===== config.mk =====
export PLATFORM = asap7
export DESIGN_NAME = axi_burst_master_flat
export DESIGN_NICKNAME = d
export VERILOG_FILES = /design/src/rtl/axi_burst_master_if.sv /design/src/rtl/axi_burst_master.sv /design/src/flat_wrapper.sv
export SDC_FILE = /design/constraint.sdc
export NUM_CORES = 1
export LEC_CHECK = 0
export ABC_AREA = 1
export BUFFER_PORTS_ARGS = -buffer_cell BUFx2_ASAP7_75t_R
export CORE_MARGIN = 1
export CORE_UTILIZATION = 40
export CORNER = BC
export DETAILED_ROUTE_END_ITERATION = 8
export GPL_TIMING_DRIVEN = 0
export PLACE_DENSITY = 0.65
export SLEW_MARGIN = 20
export SYNTH_ARGS = -nofsm -noshare
export SYNTH_HDL_FRONTEND = slang
export SYNTH_SLANG_ARGS = --single-unit

===== constraint.sdc =====
# times in ps, capacitances in fF
create_clock -name clk -period 550 [get_ports clk]
set_input_delay 110 -clock clk [delete_from_list [all_inputs] [get_ports clk]]
set_output_delay 110 -clock clk [all_outputs]
set_load 2 [all_outputs]

===== src/rtl/axi_burst_master_if.sv =====
// Channel bundle (AW/W/B and AR/R) between the burst master and the memory-side slave.
// Signal names follow the bus documentation, hence the upper case.
interface axi_burst_master_if #(
  parameter int ADDR_W = 8,
  parameter int DATA_W = 32,
  parameter int LEN_W  = 4
);
  logic [ADDR_W-1:0] AWADDR;
  logic [LEN_W-1:0]  AWBURST;
  logic              AWVALID;
  logic              AWREADY;
  logic [DATA_W-1:0] WDATA;
  logic              WVALID;
  logic              WLAST;
  logic              WREADY;
  logic              BRESP;
  logic              BVALID;
  logic              BREADY;
  logic [ADDR_W-1:0] ARADDR;
  logic [LEN_W-1:0]  ARBURST;
  logic              ARVALID;
  logic              ARREADY;
  logic [DATA_W-1:0] RDATA;
  logic              RVALID;
  logic              RLAST;
  logic              RRESP;
  logic              RREADY;

  modport master (
    output AWADDR, AWBURST, AWVALID, input AWREADY,
    output WDATA, WVALID, WLAST, input WREADY,
    input BRESP, BVALID, output BREADY,
    output ARADDR, ARBURST, ARVALID, input ARREADY,
    input RDATA, RVALID, RLAST, RRESP, output RREADY
  );

  modport slave (
    input AWADDR, AWBURST, AWVALID, output AWREADY,
    input WDATA, WVALID, WLAST, output WREADY,
    output BRESP, BVALID, input BREADY,
    input ARADDR, ARBURST, ARVALID, output ARREADY,
    output RDATA, RVALID, RLAST, RRESP, input RREADY
  );
endinterface


===== src/rtl/axi_burst_master.sv =====
// Burst initiator: independent write (AW/W/B) and read (AR/R) engines, each with
// a handshake watchdog that aborts the burst and pulses err when the slave stalls.
module axi_burst_master #(
  parameter int ADDR_W    = 8,
  parameter int DATA_W    = 32,
  parameter int LEN_W     = 4,
  parameter int ADDR_STEP = 4,
  parameter int TIMEOUT   = 255
) (
  input  logic              clk,
  input  logic              reset,
  input  logic              i_wr_req,
  input  logic [ADDR_W-1:0] i_wr_addr,
  input  logic [LEN_W-1:0]  i_wr_len,
  input  logic [DATA_W-1:0] i_wr_data,
  input  logic              i_wr_data_valid,
  output logic              o_wr_data_ready,
  output logic              o_wr_busy,
  output logic              o_wr_done,
  output logic              o_wr_err,
  input  logic              i_rd_req,
  input  logic [ADDR_W-1:0] i_rd_addr,
  input  logic [LEN_W-1:0]  i_rd_len,
  output logic [DATA_W-1:0] o_rd_data,
  output logic              o_rd_data_valid,
  output logic              o_rd_busy,
  output logic              o_rd_done,
  output logic              o_rd_err,
  axi_burst_master_if.master bus
);

  localparam int               TMO_W    = $clog2(TIMEOUT + 1);
  localparam logic [TMO_W-1:0] TMO_LAST = TMO_W'(TIMEOUT - 1);
  localparam logic [TMO_W-1:0] TMO_ONE  = TMO_W'(1);
  localparam logic [LEN_W-1:0] LEN_ONE  = LEN_W'(1);
  localparam logic [LEN_W-1:0] LEN_ZERO = LEN_W'(0);

  // ADDR_STEP is informational only: the slave advances the address per beat.
  if (ADDR_STEP <= 0) begin : g_addr_step_unused
  end

  typedef enum logic [1:0] {W_IDLE, W_ADDR, W_DATA, W_RESP} w_state_t;
  typedef enum logic [1:0] {R_IDLE, R_ADDR, R_DATA} r_state_t;

  w_state_t          r_w_state;
  logic [LEN_W-1:0]  r_w_beats;
  logic [LEN_W-1:0]  r_w_pops;
  logic [TMO_W-1:0]  r_w_tmo;
  logic [ADDR_W-1:0] r_awaddr;
  logic [LEN_W-1:0]  r_awburst;
  logic              r_awvalid;
  logic [DATA_W-1:0] r_wdata;
  logic              r_wvalid;
  logic              r_wlast;
  logic              r_bready;
  logic              r_wr_done;
  logic              r_wr_err;

  r_state_t          r_r_state;
  logic [LEN_W-1:0]  r_r_beats;
  logic [TMO_W-1:0]  r_r_tmo;
  logic              r_r_sticky;
  logic [ADDR_W-1:0] r_araddr;
  logic [LEN_W-1:0]  r_arburst;
  logic              r_arvalid;
  logic              r_rready;
  logic [DATA_W-1:0] r_rd_data;
  logic              r_rd_valid;
  logic              r_rd_done;
  logic              r_rd_err;

  logic w_aw_hs, w_w_hs, w_b_hs, w_pop_rdy, w_pop, w_w_expire;
  logic w_ar_hs, w_r_beat, w_r_final, w_r_bad, w_r_expire;

  assign w_aw_hs    = r_awvalid & bus.AWREADY;
  assign w_w_hs     = r_wvalid & bus.WREADY;
  assign w_b_hs     = r_bready & bus.BVALID;
  // The output register refills when empty or draining this cycle, never past len pops.
  assign w_pop_rdy  = (r_w_state == W_DATA) && (r_w_pops != LEN_ZERO) && (!r_wvalid || bus.WREADY);
  assign w_pop      = w_pop_rdy & i_wr_data_valid;
  assign w_w_expire = (r_w_tmo == TMO_LAST);

  assign w_ar_hs    = r_arvalid & bus.ARREADY;
  assign w_r_beat   = r_rready & bus.RVALID;
  assign w_r_final  = (r_r_beats == LEN_ONE) || bus.RLAST;
  assign w_r_bad    = !bus.RRESP || (bus.RLAST != (r_r_beats == LEN_ONE));
  assign w_r_expire = (r_r_tmo == TMO_LAST);

  // Write engine FSM.
  always_ff @(posedge clk) begin
    if (reset) begin
      r_w_state <= W_IDLE;
      r_w_beats <= LEN_ZERO;
      r_w_pops  <= LEN_ZERO;
      r_w_tmo   <= '0;
      r_awaddr  <= '0;
      r_awburst <= LEN_ZERO;
      r_awvalid <= 1'b0;
      r_wdata   <= '0;
      r_wvalid  <= 1'b0;
      r_wlast   <= 1'b0;
      r_bready  <= 1'b0;
      r_wr_done <= 1'b0;
      r_wr_err  <= 1'b0;
    end else begin
      r_wr_done <= 1'b0;
      r_wr_err  <= 1'b0;
      case (r_w_state)
        W_IDLE: begin
          r_w_tmo <= '0;
          if (i_wr_req && (i_wr_len != LEN_ZERO)) begin
            r_awaddr  <= i_wr_addr;
            r_awburst <= i_wr_len;
            r_awvalid <= 1'b1;
            r_w_beats <= i_wr_len;
            r_w_pops  <= i_wr_len;
            r_w_state <= W_ADDR;
          end else if (i_wr_req) begin
            r_wr_err <= 1'b1;
          end else begin
            r_w_state <= W_IDLE;
          end
        end
        W_ADDR: begin
          if (w_aw_hs) begin
            r_awvalid <= 1'b0;
            r_w_tmo   <= '0;
            r_w_state <= W_DATA;
          end else if (w_w_expire) begin
            r_awvalid <= 1'b0;
            r_w_tmo   <= '0;
            r_wr_err  <= 1'b1;
            r_w_state <= W_IDLE;
          end else begin
            r_w_tmo <= r_w_tmo + TMO_ONE;
          end
        end
        W_DATA: begin
          if (w_pop) begin
            r_wdata  <= i_wr_data;
            r_wvalid <= 1'b1;
            r_wlast  <= (r_w_pops == LEN_ONE);
            r_w_pops <= r_w_pops - LEN_ONE;
          end else if (w_w_hs) begin
            r_wvalid <= 1'b0;
            r_wlast  <= 1'b0;
          end
          if (w_w_hs) begin
            r_w_beats <= r_w_beats - LEN_ONE;
          end
          if (w_w_hs && (r_w_beats == LEN_ONE)) begin
            r_bready  <= 1'b1;
            r_w_tmo   <= '0;
            r_w_state <= W_RESP;
          end else if (w_w_hs || w_pop) begin
            r_w_tmo <= '0;
          end else if (w_w_expire) begin
            r_wvalid  <= 1'b0;
            r_wlast   <= 1'b0;
            r_w_tmo   <= '0;
            r_wr_err  <= 1'b1;
            r_w_state <= W_IDLE;
          end else begin
            r_w_tmo <= r_w_tmo + TMO_ONE;
          end
        end
        W_RESP: begin
          if (w_b_hs || w_w_expire) begin
            r_bready  <= 1'b0;
            r_w_tmo   <= '0;
            r_wr_done <= w_b_hs & bus.BRESP;
            r_wr_err  <= !(w_b_hs & bus.BRESP);
            r_w_state <= W_IDLE;
          end else begin
            r_w_tmo <= r_w_tmo + TMO_ONE;
          end
        end
        default: begin
          r_awvalid <= 1'b0;
          r_wvalid  <= 1'b0;
          r_wlast   <= 1'b0;
          r_bready  <= 1'b0;
          r_w_state <= W_IDLE;
        end
      endcase
    end
  end

  // Read engine FSM; protocol errors are collected and reported at the final beat.
  always_ff @(posedge clk) begin
    if (reset) begin
      r_r_state  <= R_IDLE;
      r_r_beats  <= LEN_ZERO;
      r_r_tmo    <= '0;
      r_r_sticky <= 1'b0;
      r_araddr   <= '0;
      r_arburst  <= LEN_ZERO;
      r_arvalid  <= 1'b0;
      r_rready   <= 1'b0;
      r_rd_data  <= '0;
      r_rd_valid <= 1'b0;
      r_rd_done  <= 1'b0;
      r_rd_err   <= 1'b0;
    end else begin
      r_rd_valid <= 1'b0;
      r_rd_done  <= 1'b0;
      r_rd_err   <= 1'b0;
      case (r_r_state)
        R_IDLE: begin
          r_r_tmo <= '0;
          if (i_rd_req && (i_rd_len != LEN_ZERO)) begin
            r_araddr   <= i_rd_addr;
            r_arburst  <= i_rd_len;
            r_arvalid  <= 1'b1;
            r_r_beats  <= i_rd_len;
            r_r_sticky <= 1'b0;
            r_r_state  <= R_ADDR;
          end else if (i_rd_req) begin
            r_rd_err <= 1'b1;
          end else begin
            r_r_state <= R_IDLE;
          end
        end
        R_ADDR: begin
          if (w_ar_hs) begin
            r_arvalid <= 1'b0;
            r_rready  <= 1'b1;
            r_r_tmo   <= '0;
            r_r_state <= R_DATA;
          end else if (w_r_expire) begin
            r_arvalid <= 1'b0;
            r_r_tmo   <= '0;
            r_rd_err  <= 1'b1;
            r_r_state <= R_IDLE;
          end else begin
            r_r_tmo <= r_r_tmo + TMO_ONE;
          end
        end
        R_DATA: begin
          if (w_r_beat) begin
            r_rd_data  <= bus.RDATA;
            r_rd_valid <= 1'b1;
            r_r_beats  <= r_r_beats - LEN_ONE;
            r_r_tmo    <= '0;
            r_r_sticky <= r_r_sticky | w_r_bad;
            if (w_r_final) begin
              r_rready  <= 1'b0;
              r_rd_done <= !(r_r_sticky | w_r_bad);
              r_rd_err  <= r_r_sticky | w_r_bad;
              r_r_state <= R_IDLE;
            end else begin
              r_r_state <= R_DATA;
            end
          end else if (w_r_expire) begin
            r_rready  <= 1'b0;
            r_r_tmo   <= '0;
            r_rd_err  <= 1'b1;
            r_r_state <= R_IDLE;
          end else begin
            r_r_tmo <= r_r_tmo + TMO_ONE;
          end
        end
        default: begin
          r_arvalid <= 1'b0;
          r_rready  <= 1'b0;
          r_r_state <= R_IDLE;
        end
      endcase
    end
  end

  assign bus.AWADDR      = r_awaddr;
  assign bus.AWBURST     = r_awburst;
  assign bus.AWVALID     = r_awvalid;
  assign bus.WDATA       = r_wdata;
  assign bus.WVALID      = r_wvalid;
  assign bus.WLAST       = r_wlast;
  assign bus.BREADY      = r_bready;
  assign bus.ARADDR      = r_araddr;
  assign bus.ARBURST     = r_arburst;
  assign bus.ARVALID     = r_arvalid;
  assign bus.RREADY      = r_rready;

  assign o_wr_data_ready = w_pop_rdy;
  assign o_wr_busy       = (r_w_state != W_IDLE);
  assign o_wr_done       = r_wr_done;
  assign o_wr_err        = r_wr_err;
  assign o_rd_data       = r_rd_data;
  assign o_rd_data_valid = r_rd_valid;
  assign o_rd_busy       = (r_r_state != R_IDLE);
  assign o_rd_done       = r_rd_done;
  assign o_rd_err        = r_rd_err;

endmodule

===== src/flat_wrapper.sv =====
// flat-port wrapper written by rule: the top's interface ports become plain ports
module axi_burst_master_flat 
#(
  parameter int ADDR_W    = 8,
  parameter int DATA_W    = 32,
  parameter int LEN_W     = 4,
  parameter int ADDR_STEP = 4,
  parameter int TIMEOUT   = 255
)
  (clk, reset, i_wr_req, i_wr_addr, i_wr_len, i_wr_data, i_wr_data_valid, o_wr_data_ready, o_wr_busy, o_wr_done, o_wr_err, i_rd_req, i_rd_addr, i_rd_len, o_rd_data, o_rd_data_valid, o_rd_busy, o_rd_done, o_rd_err, bus_AWADDR, bus_AWBURST, bus_AWVALID, bus_AWREADY, bus_WDATA, bus_WVALID, bus_WLAST, bus_WREADY, bus_BRESP, bus_BVALID, bus_BREADY, bus_ARADDR, bus_ARBURST, bus_ARVALID, bus_ARREADY, bus_RDATA, bus_RVALID, bus_RLAST, bus_RRESP, bus_RREADY);
  axi_burst_master_if #(.ADDR_W(ADDR_W), .DATA_W(DATA_W), .LEN_W(LEN_W)) bus_i ();
  input  logic clk;
  input  logic reset;
  input  logic i_wr_req;
  input  logic [ADDR_W-1:0] i_wr_addr;
  input  logic [LEN_W-1:0] i_wr_len;
  input  logic [DATA_W-1:0] i_wr_data;
  input  logic i_wr_data_valid;
  output logic o_wr_data_ready;
  output logic o_wr_busy;
  output logic o_wr_done;
  output logic o_wr_err;
  input  logic i_rd_req;
  input  logic [ADDR_W-1:0] i_rd_addr;
  input  logic [LEN_W-1:0] i_rd_len;
  output logic [DATA_W-1:0] o_rd_data;
  output logic o_rd_data_valid;
  output logic o_rd_busy;
  output logic o_rd_done;
  output logic o_rd_err;
  output wire logic [$bits(bus_i.AWADDR)-1:0] bus_AWADDR;
  output wire logic [$bits(bus_i.AWBURST)-1:0] bus_AWBURST;
  output wire logic [$bits(bus_i.AWVALID)-1:0] bus_AWVALID;
  input wire logic [$bits(bus_i.AWREADY)-1:0] bus_AWREADY;
  output wire logic [$bits(bus_i.WDATA)-1:0] bus_WDATA;
  output wire logic [$bits(bus_i.WVALID)-1:0] bus_WVALID;
  output wire logic [$bits(bus_i.WLAST)-1:0] bus_WLAST;
  input wire logic [$bits(bus_i.WREADY)-1:0] bus_WREADY;
  input wire logic [$bits(bus_i.BRESP)-1:0] bus_BRESP;
  input wire logic [$bits(bus_i.BVALID)-1:0] bus_BVALID;
  output wire logic [$bits(bus_i.BREADY)-1:0] bus_BREADY;
  output wire logic [$bits(bus_i.ARADDR)-1:0] bus_ARADDR;
  output wire logic [$bits(bus_i.ARBURST)-1:0] bus_ARBURST;
  output wire logic [$bits(bus_i.ARVALID)-1:0] bus_ARVALID;
  input wire logic [$bits(bus_i.ARREADY)-1:0] bus_ARREADY;
  input wire logic [$bits(bus_i.RDATA)-1:0] bus_RDATA;
  input wire logic [$bits(bus_i.RVALID)-1:0] bus_RVALID;
  input wire logic [$bits(bus_i.RLAST)-1:0] bus_RLAST;
  input wire logic [$bits(bus_i.RRESP)-1:0] bus_RRESP;
  output wire logic [$bits(bus_i.RREADY)-1:0] bus_RREADY;
  assign bus_AWADDR = bus_i.AWADDR;
  assign bus_AWBURST = bus_i.AWBURST;
  assign bus_AWVALID = bus_i.AWVALID;
  assign bus_i.AWREADY = bus_AWREADY;
  assign bus_WDATA = bus_i.WDATA;
  assign bus_WVALID = bus_i.WVALID;
  assign bus_WLAST = bus_i.WLAST;
  assign bus_i.WREADY = bus_WREADY;
  assign bus_i.BRESP = bus_BRESP;
  assign bus_i.BVALID = bus_BVALID;
  assign bus_BREADY = bus_i.BREADY;
  assign bus_ARADDR = bus_i.ARADDR;
  assign bus_ARBURST = bus_i.ARBURST;
  assign bus_ARVALID = bus_i.ARVALID;
  assign bus_i.ARREADY = bus_ARREADY;
  assign bus_i.RDATA = bus_RDATA;
  assign bus_i.RVALID = bus_RVALID;
  assign bus_i.RLAST = bus_RLAST;
  assign bus_i.RRESP = bus_RRESP;
  assign bus_RREADY = bus_i.RREADY;
  axi_burst_master #(.ADDR_W(ADDR_W), .DATA_W(DATA_W), .LEN_W(LEN_W), .ADDR_STEP(ADDR_STEP), .TIMEOUT(TIMEOUT)) u_core (.clk(clk), .reset(reset), .i_wr_req(i_wr_req), .i_wr_addr(i_wr_addr), .i_wr_len(i_wr_len), .i_wr_data(i_wr_data), .i_wr_data_valid(i_wr_data_valid), .o_wr_data_ready(o_wr_data_ready), .o_wr_busy(o_wr_busy), .o_wr_done(o_wr_done), .o_wr_err(o_wr_err), .i_rd_req(i_rd_req), .i_rd_addr(i_rd_addr), .i_rd_len(i_rd_len), .o_rd_data(o_rd_data), .o_rd_data_valid(o_rd_data_valid), .o_rd_busy(o_rd_busy), .o_rd_done(o_rd_done), .o_rd_err(o_rd_err), .bus(bus_i));
endmodule

==> metrics.txt <==
core area 215 um^2; IO Port Bufs 201; Mapped Cells 699; Initial Utilization 0.408; pre-CTS worst setup slack 251 ps; Die X 16.8 um; Setup crit start u_core.r_w_state[1]; Hold WC Path Type reg -> reg; clk_skew 4.88 ps; worst vdd ir 0.00234 V; fmax 3200 MHz; Leak Pwr 73.3 nW; post-synthesis sequential area ratio 0.439; CP arrival 203 ps; Final Slew Violations 0; Die Y-Extent 16.8 um; io pins 203; yosys warns 1; Pre-antenna DRT Iters 2; min Tclk post-route 313 ps; global route overflow 0; RSZ-0062 raised after global routing no; NetSw 0.237 mW; final hold vios 0; Root Buffer BUFx4; Routed Wire Length 1930 um; syn_area_per_cell 0.125 um^2; Cell Area, Synth 87.7 um^2; maximum clock path buffer count 2; Finished Core Util 0.515; clk slew on worst S/H paths 12 ps; DR DRC count 0; Seq pwr share 0.427; total vias in the final route 6425; largest net degree at the start of global routing 17; crit-path max FO 6; GPL Wtd Cong 0.535; final net count 1020; post-CTS sizing 0; combinational share of power 0.149; PD cells 8350 nW/um^2; Post-CTS Setup Inserts 0; CP Class reg -> out; most frequent cells in the layout BUFx2, OA21x2, INVx1; # diodes 0; TritonCTS clock tree done; FILL cells 1177; setup_tns 0 ps; vias in the first global route 6103; Hold Startpoint u_core.r_w_pops[2]; Worst Max-Slew Pin Slew 65.3 ps; die footprint 283 um^2; fraction of layout cells with a size suffix above 1 0.541; total CTS buffers 17; commonest non-fill, non-tap cell in the layout BUFx2; DRT iter0 DRCs 66; Switching Share 0.257; Max-Cap Viols 0; Slew HR 0.796; Startpoint Class register; status finished clean; final period utilization 0.569; flip-flop and latch count after synthesis 132; Non-Filler Instances 1038; area grow syn2layout 26.1%; first-pass GRT wire length 3020 um; Worst setup EP type primary output; Routed Antenna Nets 0; wire length per cell 1.86 um; htree depth 4; TritonCTS Sinks 132; post-synth cell types 30; GRT Resource Usage Total 0.0833; clock power share 0.424; HPWL Detailed 1490 um; RR Startpoint u_core.r_r_state[0]; CTS hold repair buffers 0; post-DR vias/cell 6.19; row cnt 54; final setup fails 0; setup ws final 237 ps; Power Total 0.924 mW; Int Power 0.687 mW; placed cell count 1008; worst-skew pair later-pin latency 63 ps; CP required 440 ps; Post-Syn Nets 800
## final timing paths
kind	endpoint	slack, ps	cells past startpoint
max	o_wr_data_ready	237	6
min	u_core.r_w_pops[2]	42	1
max reg2reg	u_core.r_r_beats[2]	331	9
min reg2reg	u_core.r_w_pops[2]	42	1
## through the flow
| step | area, um^2 | hold WS (ps) |
|---|---|---|
| floorplan | 87.7 | 40.6 |
| global placement | 106 | 42.3 |
| detailed placement | 106 | 42.2 |
| CTS | 111 | 42.6 |
| global route | 111 | 44.6 |
| finish | 111 | 42.3 |
## cells in the mapped netlist (all sizes together)
library cell	count	area share
AND2	15	0.016
AND3	11	0.011
AND4	7	0.0081
AO21	20	0.020
AO32	1	0.0013
AOI21	24	0.032
AOI211	1	0.0020
AOI22	1	0.0017
BUF	32	0.028
DFFHQN	132	0.44
INV	144	0.074
NAND2	38	0.040
NOR2	41	0.042
NOR3	3	0.0055
OA21	190	0.22
OA211	2	0.0027
OAI21	13	0.017
OR2	2	0.0020
OR4	5	0.0058
OR5	1	0.0013
XNOR2	6	0.011
XOR2	10	0.018
## kinds of logic (layout without fill, tap and decap cells)
family	count (synthesis)	after routing	synth area share
AOI/OAI and AO/OA	252	252	0.298
buffers and inverters	176	407	0.103
DFF	132	132	0.439
and+or+nand+nor	123	123	0.131
xor gates and xnor gates	16	16	0.0293
## power by group through the flow
stage,logic [mW],clock network (mW),registers (mW)
after floorplan,0.0993,0,0.405
after global placement,0.138,0,0.406
after detailed placement,0.138,0,0.406
after CTS,0.139,0.396,0.395
after global routing,0.144,0.407,0.395
final,0.137,0.392,0.395
## layer usage
layer  GRT usage  wire (um)  vias up
M6             0          0        0
M7             0          0        -
M1             -          -     2669
M2         0.199        831     3277
M3         0.147        811      349
M5        0.0360        120        0
M4        0.0289        165      130
## worst max-delay path, cell delays in order, from the launching register on
cell and delay [ps]:
DFFHQNx1 57, INVx3 12, NAND2x2 16, NOR2x1 12, NAND2x1 17, INVx3 9
BUFx2 17
## layout make-up
class	instances	area, um^2	share of cell area
Buffer	32	2.46	0.0223
Timing Repair Buffer	201	14.7	0.132
Multi-Input combinational cell	391	40.2	0.364
Clock buffer	20	4.27	0.0386
Clock inverter	10	0.860	0.00777
Tap cell	108	3.15	0.0285
Sequential cell	132	38.5	0.348
Inverter	144	6.53	0.0590
## flip-flops by register name, summed over array words and instances, names as in the netlist, 2 cells and up
| signal | count |
|---|---|
| u_core.r_r_tmo | 8 |
| u_core.r_w_pops | 4 |
| u_core.bus.AWBURST | 4 |
| u_core.r_w_beats | 4 |
| u_core.bus.ARBURST | 4 |
| u_core.o_rd_data | 32 |
| u_core.bus.AWADDR | 8 |
| u_core.r_r_beats | 4 |
| u_core.r_w_state | 2 |
| u_core.r_w_tmo | 8 |
| u_core.bus.WDATA | 32 |
| u_core.r_r_state | 2 |
| u_core.bus.ARADDR | 8 |
Note: power is estimated with default switching activity, not from simulation.
